**config.mk**
```make
export PLATFORM = asap7
export DESIGN_NAME = fetch_queue
export DESIGN_NICKNAME = d
export VERILOG_FILES = /design/src/rtl/fetch_queue.sv
export SDC_FILE = /design/constraint.sdc
export NUM_CORES = 1
export LEC_CHECK = 0
export BUFFER_PORTS_ARGS = -buffer_cell BUFx2_ASAP7_75t_R
export CORE_ASPECT_RATIO = 1.1
export CORE_UTILIZATION = 45
export CORNER = BC
export DETAILED_ROUTE_END_ITERATION = 8
export GPL_TIMING_DRIVEN = 1
export PLACE_DENSITY = 0.65
export SETUP_SLACK_MARGIN = 20.0
export SYNTH_ARGS = -nofsm -noshare
export SYNTH_HDL_FRONTEND = slang
export SYNTH_SLANG_ARGS = --single-unit
```
**constraint.sdc**
```tcl
# times in ps, capacitances in fF
create_clock -name clk -period 550 [get_ports clk]
set_input_delay 110 -clock clk [delete_from_list [all_inputs] [get_ports clk]]
set_output_delay 110 -clock clk [all_outputs]
set_load 2 [all_outputs]
```
**src/rtl/fetch_queue.sv**
```systemverilog
// Instruction fetch stage: owns the fetch PC, issues in-order word requests to imem and
// buffers responses in a DEPTH-entry FIFO for decode. Optional macro: FETCH_BYPASS_EN.
module fetch_queue #(
    parameter int                    DATA_WIDTH = 32,
    parameter int                    DEPTH      = 4,
    parameter logic [DATA_WIDTH-1:0] RESET_PC   = '0
) (
    input  logic                  clk,
    input  logic                  rst,
    output logic                  imem_req,
    output logic [DATA_WIDTH-1:0] imem_addr,
    input  logic                  imem_rvalid,
    input  logic [DATA_WIDTH-1:0] imem_rdata,
    output logic                  instr_valid,
    input  logic                  instr_ready,
    output logic [DATA_WIDTH-1:0] instr,
    output logic [DATA_WIDTH-1:0] pc,
    output logic [DATA_WIDTH-1:0] pc_plus4,
    input  logic [1:0]            PCSrc,
    input  logic [DATA_WIDTH-1:0] ImmExt,
    input  logic [DATA_WIDTH-1:0] ALUResult
);
    localparam int                    AW      = $clog2(DEPTH);
    localparam int                    CW      = AW + 1;
    localparam logic [CW:0]           DEPTH_C = (CW+1)'(DEPTH);
    localparam logic [DATA_WIDTH-1:0] NOP     = DATA_WIDTH'(32'h0000_0013);
    localparam logic [DATA_WIDTH-1:0] STEP    = DATA_WIDTH'(4);

    typedef enum logic [1:0] {BOOT, RUN, FLUSH} state_e;

    state_e                state_q, state_d;
    logic [DATA_WIDTH-1:0] fetch_pc_q, fetch_pc_d;
    logic [DATA_WIDTH-1:0] resp_pc_q, resp_pc_d;
    logic [AW-1:0]         rd_ptr_q, rd_ptr_d, wr_ptr_q, wr_ptr_d;
    logic [CW-1:0]         count_q, count_d, outst_q, outst_d, discard_q, discard_d;
    logic [DATA_WIDTH-1:0] word_mem [DEPTH];
    logic [DATA_WIDTH-1:0] addr_mem [DEPTH];

    logic                  head_valid, resp_ok, bypass, pop, fifo_pop, push;
    logic                  redirect, credit_ok;
    logic [DATA_WIDTH-1:0] target_raw, target;

    assign head_valid = (count_q != '0);
    // A response with nothing in flight is stray (e.g. issued before a reset) and is ignored.
    assign resp_ok    = imem_rvalid && (outst_q != '0);

`ifdef FETCH_BYPASS_EN
    assign bypass = (state_q == RUN) && !head_valid && resp_ok;
`else
    assign bypass = 1'b0;
`endif

    assign instr_valid = head_valid || bypass;

    always_comb begin
        instr = NOP;
        pc    = RESET_PC;
        if (head_valid) begin
            instr = word_mem[rd_ptr_q];
            pc    = addr_mem[rd_ptr_q];
        end else if (bypass) begin
            instr = imem_rdata;
            pc    = resp_pc_q;
        end
    end

    assign pc_plus4   = pc + STEP;
    assign pop        = instr_valid && instr_ready;
    assign fifo_pop   = head_valid && instr_ready;
    assign redirect   = pop && ((PCSrc == 2'b01) || (PCSrc == 2'b10));
    assign target_raw = (PCSrc == 2'b01) ? (pc + ImmExt) : ALUResult;
    assign target     = {target_raw[DATA_WIDTH-1:2], 2'b00};

    assign credit_ok = ({1'b0, count_q} + {1'b0, outst_q}) < DEPTH_C;
    assign imem_req  = (state_q == RUN) && credit_ok && !redirect;
    assign imem_addr = fetch_pc_q;
    assign push      = (state_q == RUN) && resp_ok && !redirect && !(bypass && instr_ready);

    // resp_pc_q tracks the address of the oldest in-flight request, so pushed entries get exact PCs.
    always_comb begin
        state_d    = state_q;
        fetch_pc_d = fetch_pc_q;
        resp_pc_d  = resp_pc_q;
        rd_ptr_d   = rd_ptr_q;
        wr_ptr_d   = wr_ptr_q;
        count_d    = count_q + CW'(push) - CW'(fifo_pop);
        outst_d    = outst_q + CW'(imem_req) - CW'(resp_ok);
        discard_d  = discard_q;

        if (imem_req)
            fetch_pc_d = fetch_pc_q + STEP;
        if (push)
            wr_ptr_d = wr_ptr_q + AW'(1);
        if (fifo_pop)
            rd_ptr_d = rd_ptr_q + AW'(1);
        if ((state_q == RUN) && resp_ok)
            resp_pc_d = resp_pc_q + STEP;

        if (redirect) begin
            fetch_pc_d = target;
            resp_pc_d  = target;
            rd_ptr_d   = '0;
            wr_ptr_d   = '0;
            count_d    = '0;
            discard_d  = outst_d;
        end

        case (state_q)
            BOOT:    state_d = RUN;
            RUN:     if (redirect && (discard_d != '0)) state_d = FLUSH;
            FLUSH: begin
                if (resp_ok)
                    discard_d = discard_q - CW'(1);
                if (discard_d == '0)
                    state_d = RUN;
            end
            default: state_d = BOOT;
        endcase
    end

    always_ff @(posedge clk or negedge rst) begin
        if (!rst) begin
            state_q    <= BOOT;
            fetch_pc_q <= RESET_PC;
            resp_pc_q  <= RESET_PC;
            rd_ptr_q   <= '0;
            wr_ptr_q   <= '0;
            count_q    <= '0;
            outst_q    <= '0;
            discard_q  <= '0;
        end else begin
            state_q    <= state_d;
            fetch_pc_q <= fetch_pc_d;
            resp_pc_q  <= resp_pc_d;
            rd_ptr_q   <= rd_ptr_d;
            wr_ptr_q   <= wr_ptr_d;
            count_q    <= count_d;
            outst_q    <= outst_d;
            discard_q  <= discard_d;
        end
    end

    always_ff @(posedge clk) begin
        if (push) begin
            word_mem[wr_ptr_q] <= imem_rdata;
            addr_mem[wr_ptr_q] <= resp_pc_q;
        end
    end

endmodule
```
# == After elaboration in Yosys (flattened, before gate mapping) ==
# Memories as Yosys holds them, arrays and structs flattened.
# Cells that the tools add are included.
# totals
register_bits,79
latchBits,0
mem_bits_rw,256
mem_bits_ro,0
in_bits,102
output_inout_bits,130
wordCells,70
memories,2
# memory_table
name,depth,width,rd,rd_clocked_by_memory_dff,wr,line,rtl
addr_mem,4,32,1,0,1,37,logic [DATA_WIDTH-1:0] addr_mem [DEPTH];
word_mem,4,32,1,0,1,36,logic [DATA_WIDTH-1:0] word_mem [DEPTH];
# classes
add_sub_neg,12
n_mul,0
div_mod_pow,0
magnitude_cmp,1
eq_ne,6
n_shift,0
muxes,21
n_bitwise,0
reduce_logical,20
# ops
cell,n
two-way mux 32 bit,7
"adder 32 x 3 -> 32 bit, second input constant",3
adder 32 bit,1
two-way mux 3 bit,5
two-way mux 2 bit,6
nonzero test 3 bit,3
logical AND 1 bit,8
nonzero test 2 bit,4
adder 3 x 1 -> 3 bit,2
case mux 2 bit (3 select lines),1
subtractor 3 x 1 -> 3 bit,2
"adder 2 x 1 -> 2 bit, second input constant",2
adder 3 x 3 -> 4 bit,1
"equality test 2 x 1 -> 1 bit, second input constant",2
"equality test 2 bit, second input constant",2
"< comparator 4 x 3 -> 1 bit, second input constant",1
logical NOT 3 bit,1
"subtractor 3 x 1 -> 3 bit, second input constant",1
logical NOT 2 bit,1
two-way mux 1 bit,2
"inequality test 2 x 1 -> 1 bit, second input constant",1
"inequality test 2 bit, second input constant",1
AND reduction 2 bit,1
logical NOT 1 bit,1
logical OR 1 bit,1

# == Depth between registers and ports, before layout ==
# Gate-level depths: netlist of run 1.
# depth
ltp_word,13
mapped_depth,16
depth_no_buf,13

# == Least setup slack after synthesis of run 1 ==
# Ideal clock, no wire load.
# synth_timing
path_type,flip-flop to output port
from,reg rd_ptr_q[0]
to,out pc_plus4[27]
arrival_ps,374.7
t_required_ps,440.0
path_slack_ps,65.3
stages_incl_launch_ff,17
path_buffers,5
cell_sequence,DFFASRHQNx1 > BUFx2 > BUFx4f > INVx1 > BUFx3 > OAI21x1 > AO21x1 > BUFx2 > AND5x1 > AND3x1 > AND4x1 > AND4x1 > BUFx3 > AND3x1 > AND3x1 > AND3x1 > OA21x2
# synth_between
elab_chain_cells,3
# synth_lines
element,line,rtl
"start, declared",34,"logic [AW-1:0] rd_ptr_q, rd_ptr_d, wr_ptr_q, wr_ptr_d;"
"start signal, assigned",135,rd_ptr_q <= rd_ptr_d;
memory (4 x 32 bit),n/a,
two-way mux 32 bit,58,if (head_valid) begin
adder 32 x 3 -> 32 bit,67,assign pc_plus4 = pc + STEP;
"end, declared",18,"output logic [DATA_WIDTH-1:0] pc_plus4,"
# Every way passes these cells.

# == Worst setup path in the final report of run 1 ==
# layout_timing
from,reg rd_ptr_q[0]
to,out pc_plus4[31]
# Same word-level chain as after synthesis.

==> Implementation_results.wiki, run 1 <==
{| class="wikitable"
! Metric !! Value
|-
| Clock root buffer || BUFx8
|-
| Post-DR vias/cell || 8.05
|-
| Data arrival time of the critical path || 410 ps
|-
| Maximum capacitance violations || 0
|-
| Fraction of final layout cells sized beyond drive strength 1 || 0.407
|-
| Top sig layer || M5
|-
| Top fanout value on the critical path || 15
|-
| Number of nets at the end of the flow || 2783
|-
| Synth top area cells || DFFHQNx1 (23%), DFFASRHQNx1 (9.2%), AO21x1 (7.2%)
|-
| Combinational share of power || 0.653
|-
| Data required time of the critical path || 440 ps
|-
| Clock tree from TritonCTS || built
|-
| Total power || 7.71 mW
|-
| Cells traversed along the worst timing path || BUFx6f > BUFx10 > AND2x4 > AOI211x1 > OA21x2 > AND3x1 > AND3x4 > AND4x2 > AND4x1 > BUFx3 > NAND2x1 > OR4x1 > XNOR2x2 > BUFx2
|-
| DRC violation count after routing || 0
|-
| Placeable Area || 682 um2
|-
| Count of distinct cell types in the synthesized netlist || 44
|-
| First-pass GRT wire length || 11700 um
|-
| Number of warnings reported in the yosys synthesis log || 1
|-
| Overall die area || 799 um2
|-
| M3 routed WL || 4090 um
|-
| Switching part of the total || 0.413
|-
| Leakage power figure || 208 nW
|-
| Routed M4 length || 742 um
|-
| Maximum ir drop on the vdd rail || 0.00624 V
|-
| Kind of cell adding the most delay to the critical path || simple AND/OR/NAND/NOR gates
|-
| Hold buffer count at CTS || 0
|-
| Switch Pwr || 3.19 mW
|-
| Post-synth top area cell || DFFHQNx1
|-
| Post-DRT Antenna Nets || 0
|-
| Min-Delay Path Class || reg -> reg
|-
| Area Growth Syn to Fin || 7.90%
|-
| Input/output buffers || 221
|-
| Worst setup path startpoint || rd_ptr_q[0]
|-
| Fraction of the yosys area taken by sequential cells || 0.324
|-
| Power Density || 23000 nW/um2
|-
| Buffers from clock root to sink, at most || 3
|-
| Setup violations, final || 0
|-
| Number of top-level pins || 232
|-
| Internal power component || 4.53 mW
|-
| Final max-slew violation count || 0
|-
| Kind of launch point of the worst setup path || flop
|-
| Via count of the routed design || 23300
|-
| Result of the run || finished clean
|-
| FF-to-FF setup slack || 118 ps
|-
| H-tree levels || 1
|-
| Drt initial violations || 432
|-
| X dimension of the die || 27.0 um
|-
| Type of the setup path with the least slack || reg -> out
|-
| Clock net sink count || 323
|-
| Gr ovfl total || 0
|-
| RR Startpoint || resp_pc_q[2]
|-
| Seq pwr share || 0.258
|-
| Number of global-route vias before repair || 20800
|-
| Setup repair after global routing missed its margin || yes
|-
| Clock transition at path regs || 14 ps
|-
| Average cell area after synthesis || 0.124 um2
|-
| Cell with the biggest individual delay on the critical path || DFFASRHQNx1
|-
| Crit path to || pc_plus4[31]
|-
| Remaining max-slew budget at the tightest pin || 0.379
|-
| Post-route fraction of the period consumed by the critical path || 0.946
|-
| Post-layout minimum cycle time || 520 ps
|-
| Final antenna diode count || 0
|-
| Post-detailed-route wirelength per cell || 2.74 um
|-
| Detailed placer's ending HPWL || 5830 um
|-
| Clock skew after layout || 7.79 ps
|-
| Maximum number of pins on one net before global-route repair || 69
|-
| Global-route usage over all layers || 0.115
|-
| Placement Rows || 101
|-
| Crit path depth || 14
|-
| Sum Neg Setup Slack || 0 ps
|-
| Proportion of register bits with asynchronous set or reset after synthesis || 0.232
|-
| Synth cell count leaders || AO21x1 (254), DFFHQNx1 (248), NAND2x1 (248)
|-
| Top_reg_cell synth || DFFHQNx1
|-
| Initial Utilization || 0.456
|-
| Wirelength, routed || 7940 um
|-
| Most common cell in the synthesized netlist || AO21x1
|-
| Worst path buffer plus inverter count || 4
|-
| WL M2 || 2850 um
|-
| Hold Vio Cnt, Final || 0
|-
| Pre-Repair DR Iteration Count || 4
|-
| Clock power share || 0.089
|-
| Maximum achievable frequency || 1.92 GHz
|-
| Latest clock arrival within the worst-skew pair || 71 ps
|-
| Endpoint of the worst-slack reg-to-reg timing path || resp_pc_q[31]
|-
| RD Place Congestion || 0.605
|-
| Number of instances in the synthesized netlist || 2513
|-
| Cell area after technology mapping || 311 um2
|-
| Element type at the critical path end || output pin
|-
| Clock buffers created by TritonCTS || 19
|-
| Height of the die || 29.6 um
|-
| Fraction of post-synthesis cell area in the top cell type by area || 0.233
|-
| Depth of the worst register-to-register path || 11
|-
| Transition time of the tightest slew-check pin || 199 ps
|-
| Maximum single-stage delay on the critical path || 43 ps
|-
| Synthesized flop and latch total || 323
|}
timing repair:
action | in CTS | in global routing
gates resized for setup | 14 | 14
setup endpoints to repair | 10 | 3
pin swaps | 4 | 8
endpoints found under the hold margin | 0 | 0
setup buffers | 11 | 11
gates cloned | 2 | 1
routing by layer:
| metal | global-route usage | up-vias |
|---|---|---|
| M7 | 0 | - |
| M3 | 0.255 | 1308 |
| M5 | 0.0240 | 0 |
| M6 | 0 | 0 |
| M4 | 0.0246 | 194 |
| M1 | - | 8800 |
| M2 | 0.251 | 13000 |
worst min path at each step:
stage / startpoint / to / slack (ps) / depth (start not counted)
after floorplan: imem_addr[5] / imem_addr[5] / 39 / 1
after detailed placement: imem_addr[5] / imem_addr[5] / 41 / 1
final: imem_addr[5] / imem_addr[5] / 42 / 1
after global routing: imem_addr[5] / imem_addr[5] / 43 / 1
after CTS: imem_addr[5] / imem_addr[5] / 42 / 1
after global placement: imem_addr[5] / imem_addr[5] / 41 / 1
logic make-up (layout without fill, tap and decap cells):
family | count (synthesis) | after routing | synth area share
buffers and inverters | 421 | 521 | 0.0803
adder cells (fa/ha/maj) | 25 | 25 | 0.0108
AND/OR/NAND/NOR | 821 | 821 | 0.239
flip-flops | 323 | 323 | 0.324
other | 2 | 81 | 0.000282
AO/OA/AOI/OAI | 827 | 827 | 0.297
XOR/XNOR | 94 | 94 | 0.0485
through the flow:
step / hold slack [ps] / worst slack [ps] / cells / instance area (um2) / util
global route: 43.3 / 19.0 / 2894 / 335 / 0.492
global placement: 40.6 / 59.7 / 2836 / 324 / 0.475
CTS: 41.7 / 21.0 / 2882 / 333 / 0.489
detailed placement: 41.5 / 56.4 / 2836 / 324 / 0.475
floorplan: 39.1 / 65.3 / 2592 / 314 / -
finish: 41.8 / 29.8 / 2894 / 335 / 0.492
cell type report:
cell class              count  area (um2)
tie cells                  81        3.54
inverters                 203        8.94
well taps                 202        5.89
fillers                  3521         347
flip-flops and latches    323         101
repair buffers            285        22.8
clock inverters             6       0.744
multi-input cells        1767         186
clock buffers              27        6.95
cells in the final DEF, fill, tap and decap left out, types with 6 or more instances in the layout:
master | Yosys | final
NOR3x1 | 10 | 10
AO21x1 | 254 | 253
AOI211x1 | 22 | 22
XNOR2x2 | 74 | 74
OR3x1 | 50 | 50
AO221x1 | 12 | 12
BUFx16f | 0 | 16
AOI21x1 | 76 | 76
OA211x2 | 146 | 146
AO32x1 | 8 | 8
OA21x2 | 201 | 201
TIELOx1 | 1 | 6
DFFHQNx1 | 248 | 248
TIEHIx1 | 1 | 75
XOR2x2 | 20 | 20
OAI21x1 | 47 | 47
BUFx6f | 0 | 9
MAJx2 | 24 | 24
OR4x1 | 33 | 33
AO211x2 | 19 | 19
NOR2x1 | 126 | 126
AND5x1 | 8 | 7
AND4x1 | 18 | 17
AND2x2 | 201 | 196
OR2x2 | 58 | 58
AOI22x1 | 9 | 9
OR5x1 | 15 | 15
DFFASRHQNx1 | 75 | 75
NAND2x1 | 248 | 247
OA22x2 | 7 | 7
BUFx2 | 208 | 225
INVx1 | 203 | 199
BUFx3 | 9 | 46
AND3x1 | 50 | 45
power by group through the flow:
stage	registers (mW)	clock network, mW	logic [mW]
detailed placement	2.02	0	4.92
finish	1.99	0.688	5.03
CTS	1.99	0.695	4.99
global placement	2.02	0	4.89
global route	2.02	0.717	5.23
floorplan	1.89	0	4.26
sequential cells by signal (all words and copies together) (netlist names):
register   cells
word_mem     128
addr_mem     120
wr_ptr_q       2
discard_q      3
resp_pc_q     30
outst_q        3
imem_addr     30
count_q        3
rd_ptr_q       2
state_q        2
Power figures use the tool's default switching activity.
==> inputs of run 2 (changes only) <==
--- a/constraint.sdc
+++ b/constraint.sdc
@@ -4,2 +4,2 @@
 set_output_delay 110 -clock clk [all_outputs]
-set_load 2 [all_outputs]
+set_load 5 [all_outputs]
==> run 2 against run 1 <==
Net effect:
- largest power group unchanged
- routed wire length up 0.57%
- maximum frequency grew 0.43%
- first-iteration DRC count grew 19%
- non-clock buffer count grew 12
- largest cell class unchanged
- critical path depth down 2
- setup slack better by 2.2 ps
- clock power down 1%
- design area rose by 0.52%
- utilization grew 0.25 points
- final cell count rose by 0.38%
- combinational power up 8.2%
==> Implementation_results.wiki, run 2 (synthesized netlist as in run 1, its figures left out) <==
{| class="wikitable"
! Metric !! Value
|-
| Result of the run || finished clean
|-
| Placed Cells incl. Taps || 2833 (-0.11%)
|-
| Most numerous cell on the critical path || AND4x1
|-
| Fraction of final layout cells sized beyond drive strength 1 || 0.410 (+0.00278)
|-
| Setup repair after global routing missed its margin || no
|-
| Worst path buffer plus inverter count || 3 (-1)
|-
| Leakage power figure || 210 nW (+0.94%)
|-
| Number of global-route vias before repair || 20900 (+0.76%)
|-
| Placement Rows || 101 (unchanged)
|-
| Area Growth Syn to Fin || 8.46%
|-
| Maximum number of pins on one net before global-route repair || 89 (+29%)
|-
| Pre-Repair DR Iteration Count || 4 (unchanged)
|-
| Clock buffers created by TritonCTS || 19 (unchanged)
|-
| Data arrival time of the critical path || 408 ps (-2 ps)
|-
| Buffers from clock root to sink, at most || 3 (unchanged)
|-
| Clock transition at path regs || 14 ps (about the same)
|-
| Sum Neg Setup Slack || 0 ps (unchanged)
|-
| Detailed placer's ending HPWL || 5760 um (-1.1%)
|-
| Number of top-level pins || 232 (unchanged)
|-
| Data required time of the critical path || 440 ps (about the same)
|-
| RR Startpoint || imem_addr[2]
|-
| Area of the multi-input gates || 186 um2 (about the same)
|-
| Transition time of the tightest slew-check pin || 209 ps (+10.7 ps)
|-
| Post-DRT Antenna Nets || 0 (unchanged)
|-
| Post-layout minimum cycle time || 518 ps (-2.23 ps)
|-
| Clock root buffer || BUFx8
|-
| Power Density || 24100 nW/um2 (+4.7%)
|-
| Input/output buffers || 221 (unchanged)
|-
| Hold Vio Cnt, Final || 0 (unchanged)
|-
| WL M2 || 2850 um (about the same)
|-
| Type of the setup path with the least slack || reg -> out
|-
| Crit path to || pc_plus4[31]
|-
| Global-route usage over all layers || 0.116 (+0.00116)
|-
| Worst setup path startpoint || rd_ptr_q[1]
|-
| Maximum achievable frequency || 1.93 GHz (+0.43%)
|-
| Top fanout value on the critical path || 35 (+20)
|-
| Most frequent standard cell in the layout excluding fill and tap cells || AO21x1
|-
| Via count of the routed design || 23400 (+0.53%)
|-
| Final max-slew violation count || 0 (unchanged)
|-
| Height of the die || 29.6 um (unchanged)
|-
| Placeable Area || 682 um2 (unchanged)
|-
| Drt initial violations || 512 (+19%)
|-
| Remaining max-slew budget at the tightest pin || 0.346 (-0.0333)
|-
| Post-DR vias/cell || 8.06 (+0.15%)
|-
| Min-Delay Path Class || reg -> reg
|-
| Clock net sink count || 323 (unchanged)
|-
| H-tree levels || 1 (unchanged)
|-
| Crit path depth || 12 (-2)
|-
| Gr ovfl total || 0 (unchanged)
|-
| Largest registers || word_mem: 128 flops, addr_mem: 120 flops
|-
| Filler instances || 3522 (+0.028%)
|-
| Cell with the biggest individual delay on the critical path || DFFASRHQNx1
|-
| Routed M4 length || 752 um (+1.3%)
|-
| Post-route fraction of the period consumed by the critical path || 0.942 (-0.00405)
|-
| Maximum single-stage delay on the critical path || 53 ps (+11 ps)
|-
| First-pass GRT wire length || 11700 um (+0.67%)
|-
| WHS Path Cells || 1 (unchanged)
|-
| Register ranked first by flip-flop count || word_mem
|-
| Final antenna diode count || 0 (unchanged)
|-
| Maximum ir drop on the vdd rail || 0.00753 V (+21%)
|-
| Register area || 101 um2 (unchanged)
|-
| Post-detailed-route wirelength per cell || 2.75 um (+0.19%)
|-
| FF-to-FF setup slack || 117 ps (about the same)
|-
| Kind of cell adding the most delay to the critical path || simple AND/OR/NAND/NOR gates
|-
| Depth of the worst register-to-register path || 10 (-1)
|-
| Overall die area || 799 um2 (unchanged)
|-
| Endpoint of the worst-slack reg-to-reg timing path || imem_addr[31]
|-
| M3 routed WL || 4070 um (-0.37%)
|-
| Clock skew after layout || 6.65 ps (-1.14 ps)
|-
| Cells traversed along the worst timing path || BUFx12 > OA211x2 > OA21x2 > AND5x2 > AND3x4 > AND4x1 > AND4x1 > BUFx3 > NAND2x2 > OR4x1 > XNOR2x2 > BUFx6f
|-
| Maximum capacitance violations || 0 (unchanged)
|-
| Wirelength, routed || 7990 um (+0.57%)
|-
| RD Place Congestion || 0.617 (+1.9%)
|-
| Largest register FFs || 128 (unchanged)
|-
| Clock tree from TritonCTS || built
|-
| Latest clock arrival within the worst-skew pair || 69 ps (about the same)
|-
| Most frequent cells in the layout || AO21x1 (253), DFFHQNx1 (248), NAND2x1 (245)
|-
| DRC violation count after routing || 0 (unchanged)
|-
| Element type at the critical path end || output pin
|-
| Number of nets at the end of the flow || 2795 (+0.43%)
|-
| Post-layout instance count excluding filler cells || 2905 (+0.38%)
|-
| Kind of launch point of the worst setup path || flop
|-
| Initial Utilization || 0.456 (unchanged)
|-
| Setup violations, final || 0 (unchanged)
|-
| X dimension of the die || 27.0 um (unchanged)
|}
[run 2: cell types whose count changed in the layout (fill, tap and decap cells not counted), moves of 2 or more]
cell / delta
INVx3: +4
BUFx4f: -2
NAND2x1: -2
AND2x2: +2
BUFx2: -4
BUFx3: +8
AND2x4: -2
INVx2: -4
NAND2x2: +2
BUFx6f: +7
[run 2: worst min path at each step]
stage                       startpoint      endpoint  slack (ps)
after global routing      imem_addr[5]  imem_addr[5]          43
after global placement    imem_addr[5]  imem_addr[5]          40
after detailed placement  imem_addr[5]  imem_addr[5]          41
after CTS                 imem_addr[5]  imem_addr[5]          41
after floorplan           imem_addr[5]  imem_addr[5]          39
final                     imem_addr[5]  imem_addr[5]          41
[run 2: what timing repair did]
item	in CTS	in global routing
endpoints found under the setup margin	11	6
pin swaps	17	21
hold buffers	0	0
setup buffers	20	14
hold endpoints to repair	0	0
cloned	5	1
resized for setup	33	20
[run 2: power breakdown]
group / internal, mW / leakage (nW) / total (mW) / switching [mW]
registers: 1.62 / 46.0 / 2.00 / 0.372
logic: 2.61 / 156 / 5.44 / 2.83
clock network: 0.359 / 7.16 / 0.681 / 0.321
total: 4.59 / 210 / 8.12 / 3.52
[run 2: layout make-up]
cell class              count  area share
tie cells                  81      0.0105
clock buffers              27      0.0208
flip-flops and latches    323       0.299
clock inverters             5     0.00117
inverters                 203      0.0267
multi-input cells        1767       0.551
repair buffers            297      0.0733
well taps                 202      0.0175
[run 2: metal layers]
| layer | vias to the layer above | share of wire | GRT usage |
|---|---|---|---|
| M2 | 13100 | 0.36 | 0.255 |
| M4 | 183 | 0.094 | 0.0242 |
| M7 | - | 0.0013 | 0.00147 |
| M3 | 1328 | 0.51 | 0.252 |
| M5 | 4 | 0.037 | 0.0283 |
| M1 | 8823 | - | - |
| M6 | 4 | 0.00025 | 0.000230 |
[run 2: per-stage QoR]
step	util	setup slack [ps]	hold slack [ps]	total power [mW]	instance area (um2)
final	0.494	32.1	41.4	8.12	337
after global placement	0.475	51.7	40.2	7.23	324
after floorplan	-	57.8	39.1	6.49	314
after CTS	0.491	20.9	41.5	8.05	335
after detailed placement	0.475	50.4	41.4	7.27	324
after global routing	0.494	18.1	42.6	8.36	337
==> inputs of run 3 (changes only) <==
CORE_MARGIN = 0.75   (was not set)
==> run 3 against run 2 <==
Net effect:
- non-clock buffer count is 7 lower
- design area decreased by 0.21%
- maximum frequency shrank 0.40%
- critical path type unchanged
- largest cell class unchanged
==> Implementation_results.wiki, run 3 (synthesized netlist as in run 1, its figures left out) <==
{| class="wikitable"
! Metric !! Value
|-
| Result of the run || finished clean
|-
| Hold buffer count at CTS || 0 (unchanged)
|-
| Pre-Repair DR Iteration Count || 4 (unchanged)
|-
| Post-route setup slack || 30.0 ps (-2.08 ps)
|-
| Clock power share || 0.087 (+0.003)
|-
| Final max-slew violation count || 0 (unchanged)
|-
| Placement Rows || 101 (unchanged)
|-
| Routed M4 length || 744 um (-1.1%)
|-
| Number of global-route vias before repair || 20800 (-0.49%)
|-
| Clock tree from TritonCTS || built
|-
| Power Density || 24100 nW/um2 (about the same)
|-
| Post-route fraction of the period consumed by the critical path || 0.945 (+0.00378)
|-
| WL M2 || 2830 um (-0.70%)
|-
| Detailed placer's ending HPWL || 5760 um (about the same)
|-
| Post-layout minimum cycle time || 520 ps (+2.08 ps)
|-
| Maximum number of pins on one net before global-route repair || 89 (unchanged)
|-
| Remaining max-slew budget at the tightest pin || 0.360 (+0.0145)
|-
| Maximum achievable frequency || 1.92 GHz (-0.40%)
|-
| Post-DR vias/cell || 8.01 (-0.60%)
|-
| DRC violation count after routing || 0 (unchanged)
|-
| Placed Cells incl. Taps || 2833 (unchanged)
|-
| Transition time of the tightest slew-check pin || 205 ps (-4.65 ps)
|-
| Sum Neg Setup Slack || 0 ps (unchanged)
|-
| Seq pwr share || 0.247 (about the same)
|-
| Input/output buffers || 221 (unchanged)
|-
| Maximum capacitance violations || 0 (unchanged)
|-
| Final antenna diode count || 0 (unchanged)
|-
| M3 routed WL || 4070 um (-0.15%)
|-
| Maximum ir drop on the vdd rail || 0.00771 V (+2.4%)
|-
| Clock net sink count || 323 (unchanged)
|-
| X dimension of the die || 26.5 um (-1.8%)
|-
| Switch Pwr || 3.51 mW (-0.28%)
|-
| Clock root buffer || BUFx8
|-
| Overall die area || 771 um2 (-3.5%)
|-
| Latest clock arrival within the worst-skew pair || 69 ps (about the same)
|-
| Clock transition at path regs || 14 ps (about the same)
|-
| RD Place Congestion || 0.601 (-2.5%)
|-
| Post-route cell area || 336 um2 (-0.21%)
|-
| Top fanout value on the critical path || 9 (-74%)
|-
| Buffers from clock root to sink, at most || 3 (unchanged)
|-
| FF-to-FF setup slack || 111 ps (-6 ps)
|-
| Post-placement worst setup slack || 42.5 ps (-7.87 ps)
|-
| Largest registers || word_mem: 128 flops, addr_mem: 120 flops
|-
| Post-DRT Antenna Nets || 0 (unchanged)
|-
| Setup repair after global routing missed its margin || yes
|-
| Data required time of the critical path || 440 ps (about the same)
|-
| Largest register FFs || 128 (unchanged)
|-
| Drt initial violations || 555 (+8.4%)
|-
| Global-route usage over all layers || 0.120 (+0.00399)
|-
| Min-Delay Path Class || reg -> reg
|-
| Combinational share of power || 0.667 (-0.003)
|-
| Data arrival time of the critical path || 410 ps (+2 ps)
|-
| H-tree levels || 1 (unchanged)
|-
| Switching part of the total || 0.434 (about the same)
|-
| Leakage power figure || 209 nW (-0.23%)
|-
| Type of the setup path with the least slack || reg -> out
|-
| Kind of launch point of the worst setup path || flop
|-
| Wirelength, routed || 7950 um (-0.50%)
|-
| Most frequent cells in the layout || AO21x1 (253), DFFHQNx1 (248), NAND2x1 (245)
|-
| Number of nets at the end of the flow || 2787 (-0.29%)
|-
| Post-layout instance count excluding filler cells || 2897 (-0.28%)
|-
| Element type at the critical path end || output pin
|-
| Clock skew after layout || 7.52 ps (+0.877 ps)
|-
| Placeable Area || 682 um2 (unchanged)
|-
| Area Growth Syn to Fin || 8.23%
|-
| Hold Vio Cnt, Final || 0 (unchanged)
|-
| Gr ovfl total || 0 (unchanged)
|-
| Register ranked first by flip-flop count || word_mem
|-
| Height of the die || 29.1 um (-1.7%)
|-
| Total power || 8.09 mW (-0.28%)
|-
| Post-detailed-route wirelength per cell || 2.74 um (-0.23%)
|-
| Post-DP Area || 324 um2 (about the same)
|-
| Fraction of final layout cells sized beyond drive strength 1 || 0.408 (-0.00175)
|-
| Most frequent standard cell in the layout excluding fill and tap cells || AO21x1
|-
| First-pass GRT wire length || 11700 um (-0.49%)
|-
| Setup violations, final || 0 (unchanged)
|-
| Clock buffers created by TritonCTS || 18 (-1)
|-
| Number of top-level pins || 232 (unchanged)
|-
| Initial Utilization || 0.456 (unchanged)
|-
| Via count of the routed design || 23200 (-0.87%)
|-
| Internal power component || 4.58 mW (-0.27%)
|}
-- run 3: changes by cell type in the layout (fill, tap and decap cells not counted), moves of 2 or more --
cell,previous run,this run
BUFx4f,2,4
BUFx6f,16,10
BUFx10,1,3
BUFx3,54,51
BUFx8,5,3
-- run 3: area by class of cell --
class / instances / area [um2]
Multi-Input combinational cell: 1767 / 186
Tie cell: 81 / 3.54
Fill cell: 3484 / 346
Timing Repair Buffer: 290 / 23.7
Inverter: 203 / 8.97
Sequential cell: 323 / 101
Clock buffer: 27 / 7.38
Tap cell: 202 / 5.89
Clock inverter: 4 / 0.292
-- run 3: per-layer routing --
layer,GRT usage,up-vias,part of all wire
M1,-,8807,-
M2,0.258,12900,0.36
M3,0.263,1319,0.51
M4,0.0288,196,0.094
M5,0.0302,0,0.038
M6,0,0,0
M7,0,-,0
-- run 3: power by group through the flow --
| stage | Clock (mW) | Combinational, mW | Sequential, mW |
|---|---|---|---|
| 6_report | 0.702 | 5.40 | 2.00 |
| 5_1_grt | 0.731 | 5.59 | 2.02 |
| 4_1_cts | 0.708 | 5.33 | 1.99 |
| 3_5_place_dp | 0 | 5.25 | 2.02 |
| 3_3_place_gp | 0 | 5.22 | 2.02 |
| 2_1_floorplan | 0 | 4.59 | 1.89 |
-- run 3: worst max-delay path: stages, from the launching register on --
cell and delay [ps]:
DFFASRHQNx1 42, BUFx6f 19, BUFx12f 15, NAND2x2 9, OA211x2 25, OA21x2 20, AND5x2 32, AND3x4 22
AND4x1 25, AND4x2 31, AND3x1 22, AND3x1 21, AND3x1 19, OA21x2 16, BUFx4f 15
-- run 3: stage by stage --
| step | utilization | hold WS [ps] |
|---|---|---|
| floorplan | - | 39.1 |
| global placement | 0.475 | 40.6 |
| detailed placement | 0.475 | 41.7 |
| CTS | 0.489 | 41.8 |
| global route | 0.493 | 42.4 |
| finish | 0.493 | 41.8 |
-- run 3: repair_timing --
item	CTS	global route
gates resized for setup	17	20
pin swaps	9	16
setup endpoints to repair	11	4
cloned	2	1
setup buffers	12	18
-- run 3: final timing paths --
path	startpoint	to	cells past startpoint
max	rd_ptr_q[0]	pc_plus4[27]	14
min	imem_addr[5]	imem_addr[5]	1
max reg2reg	count_q[0]	imem_addr[14]	9
min reg2reg	imem_addr[5]	imem_addr[5]	1
max in group asynchronous	rst	imem_addr[29]	2
min in group asynchronous	rst	outst_q[0]	1
